<file path="config.mk">
export PLATFORM = asap7
export DESIGN_NAME = sincos_seq
export DESIGN_NICKNAME = d
export VERILOG_FILES = /design/src/rtl/sincos_seq.sv
export SDC_FILE = /design/constraint.sdc
export NUM_CORES = 1
export LEC_CHECK = 0
export BUFFER_PORTS_ARGS = -buffer_cell BUFx2_ASAP7_75t_R
export CAP_MARGIN = 25
export CORE_MARGIN = 1.5
export CORE_UTILIZATION = 45
export CORNER = BC
export DETAILED_ROUTE_END_ITERATION = 16
export GPL_ROUTABILITY_DRIVEN = 0
export GPL_TIMING_DRIVEN = 0
export PLACE_DENSITY = 0.62
export SETUP_SLACK_MARGIN = 20.0
export SYNTH_ARGS = -nofsm -noshare
export SYNTH_HDL_FRONTEND = slang
export SYNTH_SLANG_ARGS = --single-unit
</file>
<file path="constraint.sdc">
# times in ps, capacitances in fF
create_clock -name Clk -period 1410 [get_ports Clk]
set_clock_uncertainty 5 [all_clocks]
set_input_delay 141 -clock Clk [delete_from_list [all_inputs] [get_ports Clk]]
set_output_delay 141 -clock Clk [all_outputs]
set_load 1 [all_outputs]
</file>
<file path="src/rtl/sincos_seq.sv">
// sincos_seq: sequential sine/cosine generator.
// The angle (degrees) is reduced modulo 360 by repeated subtraction, then folded
// onto a quarter-wave table T[0..90] to produce both sin and cos in fixed point.
module sincos_seq #(
  parameter int FRAC_W  = 16,
  parameter int ANGLE_W = 10,
  parameter int OUT_W   = FRAC_W + 2
) (
  input  logic                    Clk,
  input  logic                    Reset_n,
  input  logic                    in_valid,
  output logic                    in_ready,
  input  logic [ANGLE_W-1:0]      angle,
  output logic                    out_valid,
  input  logic                    out_ready,
  output logic signed [OUT_W-1:0] sin_out,
  output logic signed [OUT_W-1:0] cos_out,
  output logic [1:0]              quadrant
);

  localparam int  TW = FRAC_W + 1;
  // Working register must hold at least 359 even for narrow angle ports.
  localparam int  AW = (ANGLE_W > 9) ? ANGLE_W : 9;
  localparam real PI = 3.14159265358979323846;

  // T[d] = floor(2^FRAC_W * sin(d deg) + 1e-9); Taylor series is accurate to
  // ~1e-16 on [0, pi/2], so the epsilon keeps exact entries (30, 90) exact.
  function automatic logic [TW-1:0] sin_entry(input int d);
    real x;
    real term;
    real sum;
    real scale;
    x    = real'(d) * PI / 180.0;
    term = x;
    sum  = x;
    for (int n = 1; n < 12; n++) begin
      term = -term * x * x / ((2.0 * n) * (2.0 * n + 1.0));
      sum  = sum + term;
    end
    scale = 1.0;
    for (int i = 0; i < FRAC_W; i++) scale = scale * 2.0;
    return TW'($rtoi(sum * scale + 1.0e-9));
  endfunction

  logic [TW-1:0] rom [0:90];
  for (genvar g = 0; g <= 90; g++) begin : g_rom
    localparam logic [TW-1:0] ENTRY = sin_entry(g);
    assign rom[g] = ENTRY;
  end

  typedef enum logic [1:0] {S_IDLE, S_REDUCE, S_LOOKUP, S_OUT} state_t;

  state_t                  state_q, state_d;
  logic [AW-1:0]           a_q, a_d;
  logic signed [OUT_W-1:0] sin_q, sin_d;
  logic signed [OUT_W-1:0] cos_q, cos_d;
  logic [1:0]              quad_q, quad_d;

  logic [1:0]              region;
  logic [6:0]              r;
  logic [6:0]              sin_idx, cos_idx;
  logic signed [OUT_W-1:0] sin_mag, cos_mag;

  // Region/offset decode of the reduced angle and the two quarter-table reads
  always_comb begin
    region = 2'd3;
    r      = 7'(a_q - AW'(270));
    if (a_q < AW'(90)) begin
      region = 2'd0;
      r      = 7'(a_q);
    end else if (a_q < AW'(180)) begin
      region = 2'd1;
      r      = 7'(a_q - AW'(90));
    end else if (a_q < AW'(270)) begin
      region = 2'd2;
      r      = 7'(a_q - AW'(180));
    end
    // Odd regions swap which function reads T[r] and which reads T[90-r].
    sin_idx = region[0] ? (7'd90 - r) : r;
    cos_idx = region[0] ? r : (7'd90 - r);
    sin_mag = $signed({1'b0, rom[sin_idx]});
    cos_mag = $signed({1'b0, rom[cos_idx]});
  end

  // Next-state logic: accept, reduce by 360 per cycle, fold into outputs, hold
  always_comb begin
    state_d = state_q;
    a_d     = a_q;
    sin_d   = sin_q;
    cos_d   = cos_q;
    quad_d  = quad_q;
    case (state_q)
      S_IDLE: begin
        if (in_valid) begin
          a_d     = AW'(angle);
          state_d = S_REDUCE;
        end
      end
      S_REDUCE: begin
        if (a_q >= AW'(360)) a_d = a_q - AW'(360);
        else                 state_d = S_LOOKUP;
      end
      S_LOOKUP: begin
        // sin is negative in regions 2,3; cos in regions 1,2.
        sin_d   = region[1] ? -sin_mag : sin_mag;
        cos_d   = (region[1] ^ region[0]) ? -cos_mag : cos_mag;
        quad_d  = region;
        state_d = S_OUT;
      end
      S_OUT: begin
        if (out_ready) state_d = S_IDLE;
      end
      default: state_d = S_IDLE;
    endcase
  end

  // State, working angle and result registers with synchronous active-low reset
  always_ff @(posedge Clk) begin
    if (!Reset_n) begin
      state_q <= S_IDLE;
      a_q     <= '0;
      sin_q   <= '0;
      cos_q   <= '0;
      quad_q  <= '0;
    end else begin
      state_q <= state_d;
      a_q     <= a_d;
      sin_q   <= sin_d;
      cos_q   <= cos_d;
      quad_q  <= quad_d;
    end
  end

  assign in_ready  = (state_q == S_IDLE);
  assign out_valid = (state_q == S_OUT);
  assign sin_out   = sin_q;
  assign cos_out   = cos_q;
  assign quadrant  = quad_q;

endmodule
</file>
<file path="asap7_excerpts/config.mk">
# Some lines of asap7/config.mk
# The design's config.mk overrides what is set with ?=.
export DONT_USE_CELLS          = *x1p*_ASAP7* *xp*_ASAP7*
export DONT_USE_CELLS          += SDF* ICG*
export IO_PLACER_H             ?= M4
export IO_PLACER_V             ?= M5
export PLACE_DENSITY ?= 0.60
export MIN_ROUTING_LAYER       ?= M2
export MIN_CLK_ROUTING_LAYER   ?= M4
export MAX_ROUTING_LAYER       ?= M7
</file>
<file path="asap7_excerpts/tech.lef">
# Some lines of asap7/lef/asap7_tech_1x_201209.lef
LAYER M1
  TYPE ROUTING ;
  DIRECTION VERTICAL ;
  PITCH 0.036 ;
  WIDTH 0.018 ;
END M1
LAYER M2
  TYPE ROUTING ;
  DIRECTION HORIZONTAL ;
  WIDTH 0.018 ;
  PITCH 0.045 0.036 ;
END M2
LAYER M3
  TYPE ROUTING ;
  DIRECTION VERTICAL ;
  PITCH 0.036 ;
  WIDTH 0.018 ;
END M3
LAYER M4
  TYPE ROUTING ;
  DIRECTION HORIZONTAL ;
  PITCH 0.048 ;
  WIDTH 0.024 ;
END M4
LAYER M5
  TYPE ROUTING ;
  DIRECTION VERTICAL ;
  PITCH 0.048 ;
  WIDTH 0.024 ;
END M5
LAYER M6
  TYPE ROUTING ;
  DIRECTION HORIZONTAL ;
  PITCH 0.064 ;
  WIDTH 0.032 ;
END M6
LAYER M7
  TYPE ROUTING ;
  DIRECTION VERTICAL ;
  PITCH 0.064 ;
  WIDTH 0.032 ;
  TYPE ROUTING ;
  DIRECTION VERTICAL ;
END M7
# Some lines of asap7/lef/asap7sc7p5t_28_R_1x_220121a.lef
SITE asap7sc7p5t
  CLASS CORE ;
  SIZE 0.054 BY 0.270 ;
END asap7sc7p5t
</file>
<file path="asap7_excerpts/setRC.tcl">
# Some lines of asap7/setRC.tcl
# Resistance in kohm and capacitance in fF, per um of wire. Final timing uses extracted values instead.
set_layer_rc -layer M2 -resistance 4.62311E-02 -capacitance 1.84542E-01
set_layer_rc -layer M3 -resistance 3.63251E-02 -capacitance 1.53955E-01
set_layer_rc -layer M4 -resistance 2.03083E-02 -capacitance 1.89434E-01
set_layer_rc -layer M5 -resistance 1.93005E-02 -capacitance 1.71593E-01
set_layer_rc -layer M6 -resistance 1.18619E-02 -capacitance 1.76146E-01
set_layer_rc -layer M7 -resistance 1.25311E-02 -capacitance 1.47030E-01
set_wire_rc -signal -resistance 3.23151E-02 -capacitance 1.73323E-01
set_wire_rc -clock -resistance 5.13971E-02 -capacitance 1.44549E-01
</file>
<file path="asap7_excerpts/cells.lib">
/* Parts of the Liberty data used for synthesis and timing (excerpt, values as in the source).
   Cells: for some kinds of gate, the type with the most instances after synthesis of run 1. Some
   cells of the worst setup path after synthesis of run 1 are included. Some of that path's arcs
   have their delay table, with only the index points near the path's slews and loads. Where several
   tables fit an arc's edges, the slowest sets its delay; tables that set no delay on this path are
   left out. Further tables are examples, with their first few index points only. All files have the
   units and conditions of the first. Other cells, attributes and tables are omitted. */
/* asap7/lib/NLDM/asap7sc7p5t_AO_RVT_FF_nldm_211120.lib.gz */
library (asap7sc7p5t_AO_RVT_FF_nldm_211120) {
  delay_model : table_lookup;
  capacitive_load_unit (1,ff);
  leakage_power_unit : "1pW";
  time_unit : "1ps";
  voltage_unit : "1V";
  nom_temperature : 0;
  nom_voltage : 0.77;
  operating_conditions (PVT_0P77V_0C) {
    process : 1;
    temperature : 0;
    voltage : 0.77;
  }
  lu_table_template (delay_template_7x7_x1) {
    variable_1 : input_net_transition;
    variable_2 : total_output_net_capacitance;
  }
  power_lut_template (power_template_7x7_x1) {
    variable_1 : input_transition_time;
    variable_2 : total_output_net_capacitance;
  }
  cell (AO21x1_ASAP7_75t_R) {
    area : 0.08748;
    leakage_power () {
      value : 82.0151;
    }
    pin (Y) {
      direction : output;
      function : "(A1 * A2) + (B)";
      internal_power () {
        related_pin : "B";
        when : "(!A1 * !A2)";
        rise_power (power_template_7x7_x1) {
          index_1 ("5, 10");
          index_2 ("0.72, 1.44");
          values ( \
            "0.124563, 0.130423", \
            "0.118582, 0.123404" \
          );
        }
      }
    }
    pin (A1) {
      direction : input;
      capacitance : 0.620008;
      rise_capacitance : 0.620008;
      fall_capacitance : 0.611597;
    }
    pin (A2) {
      direction : input;
      capacitance : 0.634173;
      rise_capacitance : 0.634173;
      fall_capacitance : 0.634001;
    }
    pin (B) {
      direction : input;
      capacitance : 0.634463;
      rise_capacitance : 0.626818;
      fall_capacitance : 0.634463;
    }
  }
  cell (AOI21x1_ASAP7_75t_R) {
    area : 0.11664;
    pin (Y) {
      direction : output;
      function : "(!A1 * !B) + (!A2 * !B)";
      timing () {
        related_pin : "B";
        timing_sense : negative_unate;
        timing_type : combinational;
        when : "(A1 * !A2)";
        cell_rise (delay_template_7x7_x1) {
          index_1 ("10, 20");
          index_2 ("2.88, 5.76, 11.52");
          values ( \
            "14.6989, 22.0752, 36.696", \
            "17.8818, 25.2913, 39.8242" \
          );
        }
      }
    }
    pin (A1) {
      direction : input;
      capacitance : 1.23979;
      rise_capacitance : 1.22328;
      fall_capacitance : 1.23979;
    }
    pin (A2) {
      direction : input;
      capacitance : 1.08977;
      rise_capacitance : 1.08884;
      fall_capacitance : 1.08977;
    }
    pin (B) {
      direction : input;
      capacitance : 1.24162;
      rise_capacitance : 1.24162;
      fall_capacitance : 1.23913;
    }
  }
}
/* asap7/lib/NLDM/asap7sc7p5t_INVBUF_RVT_FF_nldm_220122.lib.gz */
library (asap7sc7p5t_INVBUF_RVT_FF_nldm_211120) {
  lu_table_template (delay_template_7x7_x1) {
    variable_1 : input_net_transition;
    variable_2 : total_output_net_capacitance;
  }
  cell (BUFx2_ASAP7_75t_R) {
    area : 0.0729;
    leakage_power () {
      value : 86.9786;
    }
    pin (Y) {
      direction : output;
      function : "A";
    }
    pin (A) {
      direction : input;
      capacitance : 0.577042;
      rise_capacitance : 0.577042;
      fall_capacitance : 0.576706;
    }
  }
  cell (BUFx6f_ASAP7_75t_R) {
    area : 0.1458;
    pin (Y) {
      direction : output;
      function : "A";
      timing () {
        related_pin : "A";
        timing_sense : positive_unate;
        timing_type : combinational;
        cell_fall (delay_template_7x7_x1) {
          index_1 ("10, 20, 40, 80");
          index_2 ("5.76, 11.52, 23.04");
          values ( \
            "14.9841, 17.745, 22.5971", \
            "18.0847, 20.795, 25.6444", \
            "22.59, 25.426, 30.38", \
            "28.9333, 31.9833, 37.1106" \
          );
        }
      }
    }
    pin (A) {
      direction : input;
      capacitance : 1.33316;
      rise_capacitance : 1.33316;
      fall_capacitance : 1.32962;
    }
  }
}
/* asap7/lib/NLDM/asap7sc7p5t_OA_RVT_FF_nldm_211120.lib.gz */
library (asap7sc7p5t_OA_RVT_FF_nldm_211120) {
  lu_table_template (delay_template_7x7_x1) {
    variable_1 : input_net_transition;
    variable_2 : total_output_net_capacitance;
  }
  cell (OA211x2_ASAP7_75t_R) {
    area : 0.11664;
    pin (Y) {
      direction : output;
      function : "(A1 * B * C) + (A2 * B * C)";
      timing () {
        related_pin : "B";
        timing_sense : positive_unate;
        timing_type : combinational;
        when : "(A1 * A2 * C)";
        cell_fall (delay_template_7x7_x1) {
          index_1 ("20, 40");
          index_2 ("1.44, 2.88");
          values ( \
            "30.2822, 33.1619", \
            "37.2423, 40.0897" \
          );
        }
      }
    }
    pin (A1) {
      direction : input;
      capacitance : 0.541166;
      rise_capacitance : 0.536639;
      fall_capacitance : 0.541166;
    }
    pin (A2) {
      direction : input;
      capacitance : 0.570419;
      rise_capacitance : 0.570067;
      fall_capacitance : 0.570419;
    }
    pin (B) {
      direction : input;
      capacitance : 0.437017;
      rise_capacitance : 0.437017;
      fall_capacitance : 0.430291;
    }
    pin (C) {
      direction : input;
      capacitance : 0.447261;
      rise_capacitance : 0.447261;
      fall_capacitance : 0.439142;
    }
  }
}
/* asap7/lib/NLDM/asap7sc7p5t_SIMPLE_RVT_FF_nldm_211120.lib.gz */
library (asap7sc7p5t_SIMPLE_RVT_FF_nldm_250407) {
  lu_table_template (delay_template_7x7) {
    variable_1 : input_net_transition;
    variable_2 : total_output_net_capacitance;
  }
  power_lut_template (power_template_7x7) {
    variable_1 : input_transition_time;
    variable_2 : total_output_net_capacitance;
  }
  cell (AND2x2_ASAP7_75t_R) {
    area : 0.08748;
    cell_leakage_power : 91.3895;
    leakage_power () {
      value : 91.3895;
    }
    pin (Y) {
      direction : output;
      function : "(A * B)";
    }
    pin (A) {
      direction : input;
      capacitance : 0.565527;
      rise_capacitance : 0.565527;
      fall_capacitance : 0.554236;
    }
    pin (B) {
      direction : input;
      capacitance : 0.577011;
      rise_capacitance : 0.576139;
      fall_capacitance : 0.577011;
    }
  }
  cell (NAND2x1_ASAP7_75t_R) {
    area : 0.08748;
    cell_leakage_power : 73.0228;
    leakage_power () {
      value : 73.0228;
    }
    pin (Y) {
      direction : output;
      function : "(!A) + (!B)";
      internal_power () {
        related_pin : "B";
        rise_power (power_template_7x7) {
          index_1 ("5, 10, 20");
          index_2 ("0.72, 1.44, 2.88");
          values ( \
            "0.258992, 0.283162, 0.305277", \
            "0.236216, 0.257186, 0.281577", \
            "0.228164, 0.240709, 0.257539" \
          );
        }
      }
    }
    pin (A) {
      direction : input;
      capacitance : 1.07898;
      rise_capacitance : 1.07898;
      fall_capacitance : 1.04531;
    }
    pin (B) {
      direction : input;
      capacitance : 1.08055;
      rise_capacitance : 1.07894;
      fall_capacitance : 1.08055;
    }
  }
  cell (OR3x1_ASAP7_75t_R) {
    area : 0.08748;
    cell_leakage_power : 72.8067;
    leakage_power () {
      value : 72.8067;
    }
    pin (Y) {
      direction : output;
      function : "(A) + (B) + (C)";
      timing () {
        related_pin : "C";
        timing_sense : positive_unate;
        timing_type : combinational;
        cell_fall (delay_template_7x7) {
          index_1 ("5, 10");
          index_2 ("2.88, 5.76");
          values ( \
            "26.5745, 33.9556", \
            "27.4568, 34.8433" \
          );
        }
      }
    }
    pin (A) {
      direction : input;
      capacitance : 0.653695;
      rise_capacitance : 0.653695;
      fall_capacitance : 0.652467;
    }
    pin (B) {
      direction : input;
      capacitance : 0.613187;
      rise_capacitance : 0.60146;
      fall_capacitance : 0.613187;
    }
    pin (C) {
      direction : input;
      capacitance : 0.646268;
      rise_capacitance : 0.633163;
      fall_capacitance : 0.646268;
    }
  }
  cell (XNOR2x2_ASAP7_75t_R) {
    area : 0.16038;
    pin (Y) {
      direction : output;
      function : "(A * B) + (!A * !B)";
      timing () {
        related_pin : "B";
        timing_sense : negative_unate;
        timing_type : combinational;
        when : "!A";
        cell_fall (delay_template_7x7) {
          index_1 ("10, 20, 40");
          index_2 ("1.44, 2.88, 5.76");
          values ( \
            "25.7601, 28.3497, 32.6001", \
            "27.6704, 30.2613, 34.5213", \
            "30.3133, 32.8804, 37.1038" \
          );
        }
      }
    }
    pin (A) {
      direction : input;
      capacitance : 1.08224;
      rise_capacitance : 1.07583;
      fall_capacitance : 1.08224;
    }
    pin (B) {
      direction : input;
      capacitance : 1.01434;
      rise_capacitance : 1.01434;
      fall_capacitance : 0.918217;
    }
  }
}
/* asap7/lib/NLDM/asap7sc7p5t_SEQ_RVT_FF_nldm_220123.lib */
library (asap7sc7p5t_SEQ_RVT_FF_nldm_220123) {
  lu_table_template (delay_template_7x7) {
    variable_1 : input_net_transition;
    variable_2 : total_output_net_capacitance;
  }
  cell (DFFHQNx1_ASAP7_75t_R) {
    area : 0.2916;
    pin (QN) {
      direction : output;
      function : "IQN";
      timing () {
        related_pin : "CLK";
        timing_sense : non_unate;
        timing_type : rising_edge;
        cell_fall (delay_template_7x7) {
          index_1 ("5, 10");
          index_2 ("1.44, 2.88");
          values ( \
            "35.789, 41.5655", \
            "37.3171, 43.095" \
          );
        }
      }
    }
    pin (CLK) {
      direction : input;
      capacitance : 0.52201;
      rise_capacitance : 0.517449;
      fall_capacitance : 0.52201;
    }
    pin (D) {
      direction : input;
      capacitance : 0.62135;
      rise_capacitance : 0.62135;
      fall_capacitance : 0.619256;
    }
    ff (IQN,IQNN) {
      clocked_on : "CLK";
      next_state : "!D";
    }
  }
}
</file>
After elaboration in Yosys (flattened, before gate mapping)
Memory sizes are Yosys's and may differ from the RTL's.
Index checks and enable logic that the tools add are counted.
- output and inout bits: 40
- bits in read-only memories: 4352
- input port bits: 14
- memories: 2
- register bits after elaboration: 50
- word-level logic and storage cells: 55
- memories (memory ; depth ; bits a word ; read ports ; clocked after memory_dff ; wr ports ; RTL line ; RTL):
    (no name shown) ; 128 ; 17 ; 1 ; 0 ; 0 ; 82 ; cos_mag = $signed({1'b0, rom[cos_idx]});
    (no name shown) ; 128 ; 17 ; 1 ; 0 ; 0 ; 81 ; sin_mag = $signed({1'b0, rom[sin_idx]});
- reductions and logical operators: 4
- eq/ne operators: 7
- order comparisons: 6
- muxes and demuxes: 21
- bitwise gates (word level): 3
- $add $sub $neg: 7
- operators with widths (kind ; count):
    two-way mux 17 bit ; 4
    two-way mux 18 bit ; 2
    negator 17 -> 18 bit ; 2
    two-way mux 7 bit ; 5
    two-way mux 10 bit ; 2
    one-hot mux 10 bit (2 select lines) ; 1
    greater-or-equal comparator 8 bit (second input constant) ; 2
    inverter 7 -> 8 bit ; 2
    greater-or-equal comparator 10 x 9 -> 1 bit (second input constant) ; 1
    less-than comparator 10 x 7 -> 1 bit (second input constant) ; 1
    less-than comparator 10 x 8 -> 1 bit (second input constant) ; 1
    less-than comparator 10 x 9 -> 1 bit (second input constant) ; 1
    two-way mux 2 bit ; 5
    subtractor 10 x 9 -> 10 bit (second input constant) ; 1
    one-hot mux 2 bit (4 select lines) ; 1
    subtractor 7 x 4 -> 7 bit (second input constant) ; 1
    subtractor 7 x 6 -> 7 bit (second input constant) ; 1
    subtractor 7 bit (first input constant) ; 1
    subtractor 7 bit (second input constant) ; 1
    != test 2 bit (second input constant) ; 3
    AND reduction 3 bit ; 2
    == test 2 bit (second input constant) ; 2
    == test 2 x 1 -> 1 bit (second input constant) ; 1
    logical NOT 2 bit ; 1
    4 further kinds ; 4

Longest topological paths before layout
Gate-level depths: netlist of run 1.
- depth after elaboration: 12
- gate-level depth with buffers: 19
- gate-level depth less buffers: 13

Worst setup path before layout of run 1
No wires, ideal clock.
- kind: reg-to-reg
- start: register a_q[2]
- end: register sin_q[9] (netlist: sin_out[9])
- slack: 947.2 ps
- clock period less this slack: 462.8 ps
- buffers on the path: 5
- setup time: 15.2 ps
- arrival: 442.7 ps
- cell stages (with the launch flop): 17
- path through: DFFHQNx1 -> BUFx6f -> AOI211x1 -> AOI211x1 -> BUFx6f -> AOI21x1 -> BUFx2 -> OA21x2 -> OA31x2 -> XNOR2x2 -> BUFx2 -> OA211x2 -> OR3x1 -> OR5x1 -> BUFx6f -> AOI21x1 -> OA31x2
- cells in the longest elaborated chain, start to end: 12
- elaborated cells between the ends (all ways): 20
- classes of those cells: add/sub (5); order compare (3); mux (10); bitwise (1); memory (1)
- ends and longest elaborated chain (item ; RTL line ; RTL):
    from (decl) ; 54 ; logic [AW-1:0] a_q, a_d;
    from (signal assigned) ; 121 ; a_q <= '0;
    from (signal assigned) ; 127 ; a_q <= a_d;
    less-than comparator 10 x 9 -> 1 bit (tied with other cells) ; 74 ; end else if (a_q < AW'(270)) begin
    two-way mux 7 bit ; 74 ;
    two-way mux 7 bit ; 71 ; end else if (a_q < AW'(180)) begin
    two-way mux 7 bit ; 68 ; if (a_q < AW'(90)) begin
    subtractor 7 bit ; 79 ; sin_idx = region[0] ? (7'd90 - r) : r;
    two-way mux 7 bit ; 79 ;
    inverter 7 -> 8 bit (implied by the code) ; 81 ;
    memory read (128 x 17 bit) ; n/a ;
    two-way mux 17 bit (implied by the code) (2 in series) ; 81 ;
    negator 17 -> 18 bit ; 105 ; sin_d = region[1] ? -sin_mag : sin_mag;
    two-way mux 18 bit (*) ; 105 ;
    to (signal assigned) ; 128 ; sin_q <= sin_d;
    to (decl) ; 55 ; logic signed [OUT_W-1:0] sin_q, sin_d;
Every way passes the cells marked *; elsewhere a longest branch is shown, timed or not. The select of a mux whose other input is x is not followed.
A chain may end at the register's enable or synchronous reset.

Worst setup path in the final report of run 1
- start: register a_q[2]
- end: register cos_q[15] (netlist: cos_out[15])
- cells in the longest elaborated chain, start to end: 12
- elaborated cells between the ends (all ways): 21
- classes of those cells: add/sub (5); order compare (3); mux (10); bitwise (2); memory (1)
- ends and longest elaborated chain (item ; RTL line ; RTL):
    less-than comparator 10 x 9 -> 1 bit (tied with other cells) ; 74 ;
    two-way mux 7 bit ; 74 ;
    two-way mux 7 bit ; 71 ;
    two-way mux 7 bit ; 68 ;
    subtractor 7 bit ; 80 ; cos_idx = region[0] ? r : (7'd90 - r);
    two-way mux 7 bit ; 80 ;
    inverter 7 -> 8 bit (implied by the code) ; 82 ;
    memory read (128 x 17 bit) ; n/a ;
    two-way mux 17 bit (implied by the code) (2 in series) ; 82 ;
    negator 17 -> 18 bit ; 106 ; cos_d = (region[1] ^ region[0]) ? -cos_mag : cos_mag;
    two-way mux 18 bit (*) ; 106 ;
    to (signal assigned) ; 129 ; cos_q <= cos_d;
    to (decl) ; 56 ; logic signed [OUT_W-1:0] cos_q, cos_d;
Marks and branches as above.

Cells and area after synthesis of run 1, for the excerpt's cell types
- cells by type (cell type ; count ; area of all instances (sq um)):
    AO21x1 ; 165 ; 14.434
    BUFx2 ; 118 ; 8.602
    NAND2x1 ; 107 ; 9.360
    OR3x1 ; 96 ; 8.398
    AND2x2 ; 93 ; 8.136
    OA211x2 ; 79 ; 9.215
    DFFHQNx1 ; 50 ; 14.580
    AOI21x1 ; 36 ; 4.199
    XNOR2x2 ; 34 ; 5.453
    BUFx6f ; 5 ; 0.729
    other types (37) ; 584 ; 64.050
    total ; 1367 ; 147.156

Cell delays on the worst setup path before layout of run 1
No wires, ideal clock.
- kind: reg-to-reg
- clock arrival at the launching flip-flop: 0.0 ps
- arc by arc (cell type ; arc ; transitions ; input transition (ps) ; fanout ; load (fF) ; cell delay (ps)):
    DFFHQNx1 ; CLK -> QN ; rise -> fall ; 0.0 ; 2 ; 2.33 ; 37.8
    BUFx6f ; A -> Y ; fall -> fall ; 21.9 ; 10 ; 8.17 ; 19.7
    AOI211x1 ; A2 -> Y ; fall -> rise ; 10.7 ; 8 ; 6.50 ; 32.7
    AOI211x1 ; A2 -> Y ; rise -> fall ; 62.7 ; 6 ; 5.03 ; 45.9
    BUFx6f ; A -> Y ; fall -> fall ; 62.8 ; 10 ; 8.16 ; 27.4
    AOI21x1 ; B -> Y ; fall -> rise ; 12.2 ; 4 ; 2.91 ; 15.5
    BUFx2 ; A -> Y ; rise -> rise ; 23.0 ; 10 ; 6.57 ; 25.2
    OA21x2 ; B -> Y ; rise -> rise ; 22.6 ; 1 ; 0.56 ; 17.7
    OA31x2 ; B1 -> Y ; rise -> rise ; 6.4 ; 2 ; 2.10 ; 22.7
    XNOR2x2 ; B -> Y ; rise -> fall ; 12.4 ; 2 ; 1.23 ; 25.8
    BUFx2 ; A -> Y ; fall -> fall ; 8.1 ; 10 ; 7.41 ; 22.4
    OA211x2 ; B -> Y ; fall -> fall ; 21.2 ; 1 ; 0.65 ; 29.1
    OR3x1 ; C -> Y ; fall -> fall ; 9.3 ; 5 ; 3.85 ; 29.8
    OR5x1 ; C -> Y ; fall -> fall ; 23.5 ; 4 ; 3.00 ; 41.7
    BUFx6f ; A -> Y ; fall -> fall ; 23.2 ; 10 ; 7.58 ; 19.7
    AOI21x1 ; A2 -> Y ; fall -> rise ; 10.3 ; 1 ; 0.97 ; 9.5
    OA31x2 ; A2 -> Y ; rise -> rise ; 12.7 ; 1 ; 0.62 ; 20.0
- arrival: 442.7 ps
- required time: 1389.8 ps
- slack: 947.2 ps

==> results by group, run 1 <==
Setup path
  – Max FO, Critical Path: 10
  – Critical-path cell list: BUFx6f -> AOI211x1 -> AOI211x1 -> AOI221x1 -> AO21x1 -> AO21x1 -> AND4x1 -> OR2x2 -> BUFx2 -> BUFx3 -> AO21x1 -> AOI211x1 -> OR4x1 -> BUFx3 -> NAND2x1 -> AND4x1
  – Critical Path AT: 567 ps
  – Critical path class: reg2reg
  – Worst reg-to-reg path cell count: 16
  – Max incr delay on CP: 55 ps
  – Slowest-stage cell, CP: AOI211x1
  – Reg2reg setup slack: 881 ps
  – Critical Path Sink Type: flop
  – FF-to-FF Start: a_q[2]
  – Crit start category: flop
  – Reg2reg end: cos_out[15]
  – Worst EP required: 1448 ps

Run
  – Max-Cap Viols: 0

STA
  – Peak Freq: 1890 MHz
  – Fin. Hold Viols: 0
  – RSZ-0062 raised after global routing: false
  – Worst-Margin Slew: 95.5 ps
  – Pins Over Slew Limit: 0
  – Min Hold Slack: 41.6 ps
  – Rel. slew slack: 70.2%
  – # setup viols final: 0
  – Tcrit/Tclk final: 37.5%
  – Post-Route Setup TNS: 0 ps
  – Final worst path period need: 529 ps

CTS
  – Cts repair resizes: 0
  – Worst skew pair latency: 49 ps
  – Clk root buf: BUFx4
  – Clock Path Buffers: 2
  – Register clock-pin slew on the reported worst setup and hold paths: 23 ps
  – Post-CTS setup buffers: 0
  – CTS tree: done
  – CTS Sinks: 50
  – Clock H-tree levels: 2
  – Number of CTS-inserted buffers: 5
  – # hold bufs at CTS: 0

Cells and area
  – Fill cells: 1,808
  – Commonest cells after routing, fill and taps aside: BUFx2 (171), AO21x1 (165), NAND2x1 (107), OR3x1 (96), AND2x2 (93)
  – Most common cell after layout, fill and taps aside: BUFx2
  – Area Overhead vs Synth: 6.11%
  – Layout cell share with drive strength beyond 1: 40.6%
  – Final net count: 1,441
  – Layout Utilization: 48.6%
  – Area of the multi-input gates: 119 sq um
  – Sequential cell area: 14.6 sq um
  – Antenna Diode Count: 0

Placed design
  – PortBufs: 53
  – Post-DP HPWL: 4.27 mm

Routing
  – TritonRoute pass-1 iters: 4
  – DR WL/cell: 3.53 um
  – Vias: 15,300
  – 1st-iter DRT viols: 486
  – DRC: 0
  – Post-DRT Antenna Nets: 0
  – Final wirelength: 5.51 mm
  – Routed vias/inst: 9.79

Hold path
  – Hold Path Origin: cos_out[5]
  – Hold path depth: 2
  – Hold Path Class: reg2reg
  – Min-Delay Endpoint: cos_out[5]

Pwr
  – Clock Power Share: 3.3%
  – Internal power contribution: 0.000642 W
  – Power density over the cells: 8570 nW/um^2
  – Leak: 105 nW
  – Gate power share: 91.1%
  – Sequential power share: 5.6%
  – Worst vdd ir: 1.91 mV
  – Switching share of power: 52.0%
  – Psw: 0.000695 W

Global route
  – Global-route wire length before repair: 7.78 mm
  – Largest net degree at the start of global routing: 17
  – Vias in the first global route: 12,600
  – GRT Resource Usage Total: 14.5%
  – Gr ovfl total: 0

Floorplan
  – Num rows: 66
  – # IOs: 54
  – Die area: 444 sq um
  – Initial Util: 45.8%
  – Die X: 21.1 um
  – Die H: 21.1 um
  – Core Region: 321 sq um

Yosys
  – Synthesized cell area: 147 sq um
  – Distinct cells, synth: 47
  – Yosys reg bits: 50
  – Share of the yosys chip area belonging to registers: 9.91%
  – Predominant post-synthesis flop cell: DFFHQNx1
  – Yosys Warn Count: 1
  – Async SR Flop Fraction: 0%
  – Syn Inst Count: 1,367
  – Post-Syn Nets: 1,381
  – Average cell area after synthesis: 0.108 sq um

Run status
  – Outcome: completed
## registers in the layout, indices dropped and copies added (netlist names)
register	flops
cos_out	18
sin_out	18
a_q	10
state_q	2
quadrant	2
## cell families (layout without fill, tap and decap cells)
| logic type | Yosys count | in the layout | synth area share [%] |
|---|---|---|---|
| AOI/OAI and AO/OA | 561 | 561 | 44.7 |
| and+or+nand+nor | 504 | 504 | 31.2 |
| buffers and inverters | 207 | 268 | 9.40 |
| DFF | 50 | 50 | 9.91 |
| xor gates and xnor gates | 40 | 40 | 4.36 |
| adders and majority gates | 5 | 5 | 0.446 |
## worst max-delay path by stage
stage,startpoint,to,slack [ps],cells after the start
2_1_floorplan,a_q[2],sin_out[9],947,16
3_3_place_gp,a_q[2],sin_out[9],887,15
3_5_place_dp,a_q[2],sin_out[9],890,15
4_1_cts,a_q[2],sin_out[9],890,15
5_1_grt,a_q[2],cos_out[15],868,16
6_report,a_q[2],cos_out[15],881,16
## power groups by stage
stage	Clock, W	Combinational [W]	Sequential [W]
6_report	0.0000439	0.00122	0.0000748
2_1_floorplan	0	0.00102	0.0000767
3_3_place_gp	0	0.00119	0.0000773
5_1_grt	0.0000459	0.00124	0.0000754
3_5_place_dp	0	0.00119	0.0000772
4_1_cts	0.0000440	0.00120	0.0000749
## worst max-delay path: cells and delay by family (launching register included)
| family | cells | cell delay, ps |
|---|---|---|
| AO/OA/AOI/OAI | 7 | 225 |
| buffers and inverters | 4 | 91 |
| flip-flops | 1 | 47 |
| AND/OR/NAND/NOR | 5 | 141 |
## layout make-up
type	instances	share of cell area [%]
Multi-Input combinational cell	1110	76.0
Sequential cell	50	9.34
Buffer	140	6.98
Timing Repair Buffer	53	2.47
Tap cell	132	2.46
Inverter	67	1.88
Clock buffer	7	0.756
Clock inverter	1	0.0654
## routing by layer
metal  part of all wire [%]  vias up  GRT usage (%)  wire length [um]
M1                        -     5194              -                 -
M2                       29     7879           30.4              1610
M3                       44     1783           27.6              2430
M4                       18      376           6.61               995
M5                      7.9       33           6.18               434
M6                     0.62        0              0                34
M7                        0        -              0                 0
## cells in the mapped netlist, types with 7 or more instances
cell | number | share of area [%]
OR3x1 | 96 | 5.7
AND3x1 | 74 | 4.4
AOI21x1 | 36 | 2.9
OAI21x1 | 40 | 3.2
OA31x2 | 14 | 2.1
AO21x1 | 165 | 9.8
BUFx3 | 14 | 0.83
AO22x1 | 15 | 1.3
AND2x2 | 93 | 5.5
AO211x2 | 7 | 1.1
NAND2x1 | 107 | 6.4
INVx1 | 67 | 2.0
OR4x1 | 18 | 1.2
OA21x2 | 85 | 5.9
OR2x2 | 28 | 1.7
AOI211x1 | 15 | 1.8
XNOR2x2 | 34 | 3.7
AO221x1 | 26 | 2.6
AND4x1 | 23 | 1.6
DFFHQNx1 | 50 | 9.9
AO32x1 | 34 | 2.7
BUFx2 | 118 | 5.8
OA211x2 | 79 | 6.3
NAND3x1 | 8 | 0.87
NOR2x1 | 39 | 2.3
AOI22x1 | 15 | 1.5
## stage by stage
| stage | worst slack (ps) | std cells | area (sq um) | power (W) |
|---|---|---|---|---|
| 2_1_floorplan | 947 | 1367 | 147 | 0.00110 |
| 3_3_place_gp | 887 | 1552 | 155 | 0.00127 |
| 3_5_place_dp | 890 | 1552 | 155 | 0.00127 |
| 4_1_cts | 890 | 1560 | 156 | 0.00131 |
| 5_1_grt | 868 | 1560 | 156 | 0.00137 |
| 6_report | 881 | 1560 | 156 | 0.00134 |
No activity file was read; power rests on OpenSTA's default activity.
==> run 2: changes to the inputs <==
--- a/config.mk
+++ b/config.mk
@@ -5,6 +5,7 @@
 export SDC_FILE = /design/constraint.sdc
 export NUM_CORES = 1
 export LEC_CHECK = 0
+export ABC_AREA = 1
 export BUFFER_PORTS_ARGS = -buffer_cell BUFx2_ASAP7_75t_R
 export CAP_MARGIN = 25
 export CORE_MARGIN = 1.5
==> constraint.sdc (replaced) <==
# times in ps, capacitances in fF
create_clock -name Clk -period 493 [get_ports Clk]
set_clock_uncertainty 5 [all_clocks]
set_input_delay 49.3 -clock Clk [delete_from_list [all_inputs] [get_ports Clk]]
set_output_delay 49.3 -clock Clk [all_outputs]
set_load 1 [all_outputs]
==> run 2 against run 1 <==
  * Setup slack got worse by 850 ps
  * Global-route usage decreased by 3.3 points
  * Area after synthesis down 19%
  * Routed wire length is 36% lower
  * Register-to-register slack worse by 850 ps
  * Maximum frequency increased by 15%
  * Non-clock buffer count shrank 11
  * Largest cell class unchanged
==> results by group, run 2 <==
Floorplan
  – Die H: 19.2 um
  – Die X: 19.2 um
  – Initial Util: 46.0%
  – Num rows: 59
  – Core Region: 258 sq um
  – Die area: 370 sq um
  – # IOs: 54

Cells and area
  – Area of the multi-input gates: 92.9 sq um
  – Fill cells: 1,491
  – Sequential cell area: 14.6 sq um
  – Most common cell after layout, fill and taps aside: AOI21x1
  – Final net count: 1,287
  – Commonest cells after routing, fill and taps aside: AOI21x1 (145), AO21x1 (136), NAND2x1 (130), INVx1 (129), NOR2x1 (126)
  – Layout cell share with drive strength beyond 1: 29.7%
  – Area Overhead vs Synth: 14.0%
  – Antenna Diode Count: 0

Placed design
  – Post-DP HPWL: 2.77 mm
  – PortBufs: 53
  – Setup WS pre-CTS: -66.4 ps

STA
  – Tcrit/Tclk final: 93.6%
  – RSZ-0062 raised after global routing: true
  – Rel. slew slack: 72.8%
  – Final worst path period need: 462 ps
  – Pins Over Slew Limit: 0
  – Worst-Margin Slew: 87.0 ps
  – Fin. Hold Viols: 0
  – Final WS setup: 31.5 ps
  – # setup viols final: 0
  – Peak Freq: 2170 MHz

Run
  – Max-Cap Viols: 0

Routing
  – Final wirelength: 3.52 mm
  – TritonRoute pass-1 iters: 4
  – Vias: 10,800
  – M3 Wirelength: 1.68 mm
  – M4 routed WL: 470 um
  – DR WL/cell: 2.53 um
  – WL M2: 1.26 mm
  – Post-DRT Antenna Nets: 0
  – Routed vias/inst: 7.79
  – DRC: 0
  – 1st-iter DRT viols: 306

Yosys
  – Commonest cells post-synth: AOI21x1 (145), INVx1 (144), NAND2x1 (140), NOR2x1 (137), AO21x1 (136)
  – Average cell area after synthesis: 0.103 sq um
  – Syn Inst Count: 1,156
  – Async SR Flop Fraction: 0%
  – Post-Syn Nets: 1,170
  – Count leader, synth: AOI21x1
  – Yosys reg bits: 50
  – Synthesized cell area: 119 sq um
  – Distinct cells, synth: 34
  – Post-synth top area share: 14.2%
  – Yosys Warn Count: 1
  – Share of the yosys chip area belonging to registers: 12.3%
  – Predominant post-synthesis flop cell: DFFHQNx1
  – Synth area leader: AOI21x1
  – Synth area leaders: AOI21x1 (14%), DFFHQNx1 (12%), NAND2x1 (10%)

CTS
  – Register clock-pin slew on the reported worst setup and hold paths: 27 ps
  – Clk root buf: BUFx4
  – Clock Path Buffers: 2
  – CTS Sinks: 50
  – Clock H-tree levels: 2
  – Number of CTS-inserted buffers: 5
  – CTS tree: done
  – # hold bufs at CTS: 0
  – Worst skew pair latency: 49 ps

Global route
  – Vias in the first global route: 9,386
  – Gr ovfl total: 0
  – Largest net degree at the start of global routing: 18
  – GRT Resource Usage Total: 11.2%
  – Global-route wire length before repair: 5.23 mm

Setup path
  – Critical Path Sink Type: flop
  – Max incr delay on CP: 40 ps
  – Most used cell along the critical path: OAI21x1
  – Critical path class: reg2reg
  – Slowest-stage cell, CP: DFFHQNx1
  – Crit start category: flop
  – Max FO, Critical Path: 10
  – CP bufs+invs: 4
  – Critical Path AT: 495 ps
  – Worst EP required: 526 ps
  – Cell family with most CP delay: simple AND/OR/NAND/NOR gates
  – Critical-path cell list: BUFx4f -> AND2x4 -> INVx2 -> OAI21x1 -> NAND2x2 -> OAI21x1 -> NAND2x1 -> AOI21x1 -> NOR2x2 -> NOR2x2 -> NOR3x1 -> NOR2x2 -> BUFx4f -> NOR2x1 -> NOR2x1 -> OAI21x1 -> OAI21x1 -> OAI21x1 -> OAI21x1 -> NAND2x2 -> BUFx6f -> AOI21x1 -> AOI21x1

Hold path
  – Hold Path Class: in2reg

Run status
  – Outcome: completed
[run 2: area by class of cell]
type	instances	share of cell area, %
buffer	72	5.10
clock buffer	6	0.700
clock inverter	2	0.162
inverter	149	5.05
multi-input combinational	885	68.6
sequential	50	10.8
tap	118	2.54
timing repair buffer	110	7.05
[run 2: path summary, 6_finish.rpt]
kind	startpoint	to	slack (ps)	depth (start not counted)
hold / removal	angle[1]	a_q[1]	9	2
setup / recovery	a_q[4]	sin_out[8]	31	23
setup reg to reg	a_q[4]	sin_out[8]	31	23
hold reg to reg	cos_out[17]	cos_out[17]	39	1
[run 2: cell families after synthesis]
kind of cell	synth area share, %
AO/OA/AOI/OAI	44.1
AND/OR/NAND/NOR	29.7
buffers and inverters	10.5
flip-flops	12.3
XOR/XNOR	3.33
[run 2: metal layers]
metal | share of wire (%) | up-vias | global-route usage [%]
M3 | 48 | 848 | 22.1
M4 | 13 | 105 | 3.67
M6 | 0 | 0 | 0
M2 | 36 | 5816 | 26.2
M7 | 0 | - | 0
M1 | - | 4072 | -
M5 | 3.1 | 2 | 2.48
[run 2: metrics by stage]
step	hold WS [ps]	TNS (ps)	util [%]	cells	cell area, sq um
global route	7.73	0	52.5	1392	135
CTS	9.60	0	51.1	1365	132
global placement	36.2	-1843	49.1	1327	127
finish	9.15	0	52.5	1392	135
floorplan	34.1	0	-	1156	119
detailed placement	36.8	-1826	49.1	1327	127
[run 2: repair_timing]
action / in CTS / in global routing
gates resized for setup: 29 / 37
gates cloned: 0 / 2
setup endpoints to repair: 36 / 26
pin swaps: 13 / 16
setup buffers: 30 / 25
hold endpoints to repair: 0 / 0
Power of run 2 is not shown: default switching activity piles up to over one toggle a cycle in this logic, so the estimate is an artifact.
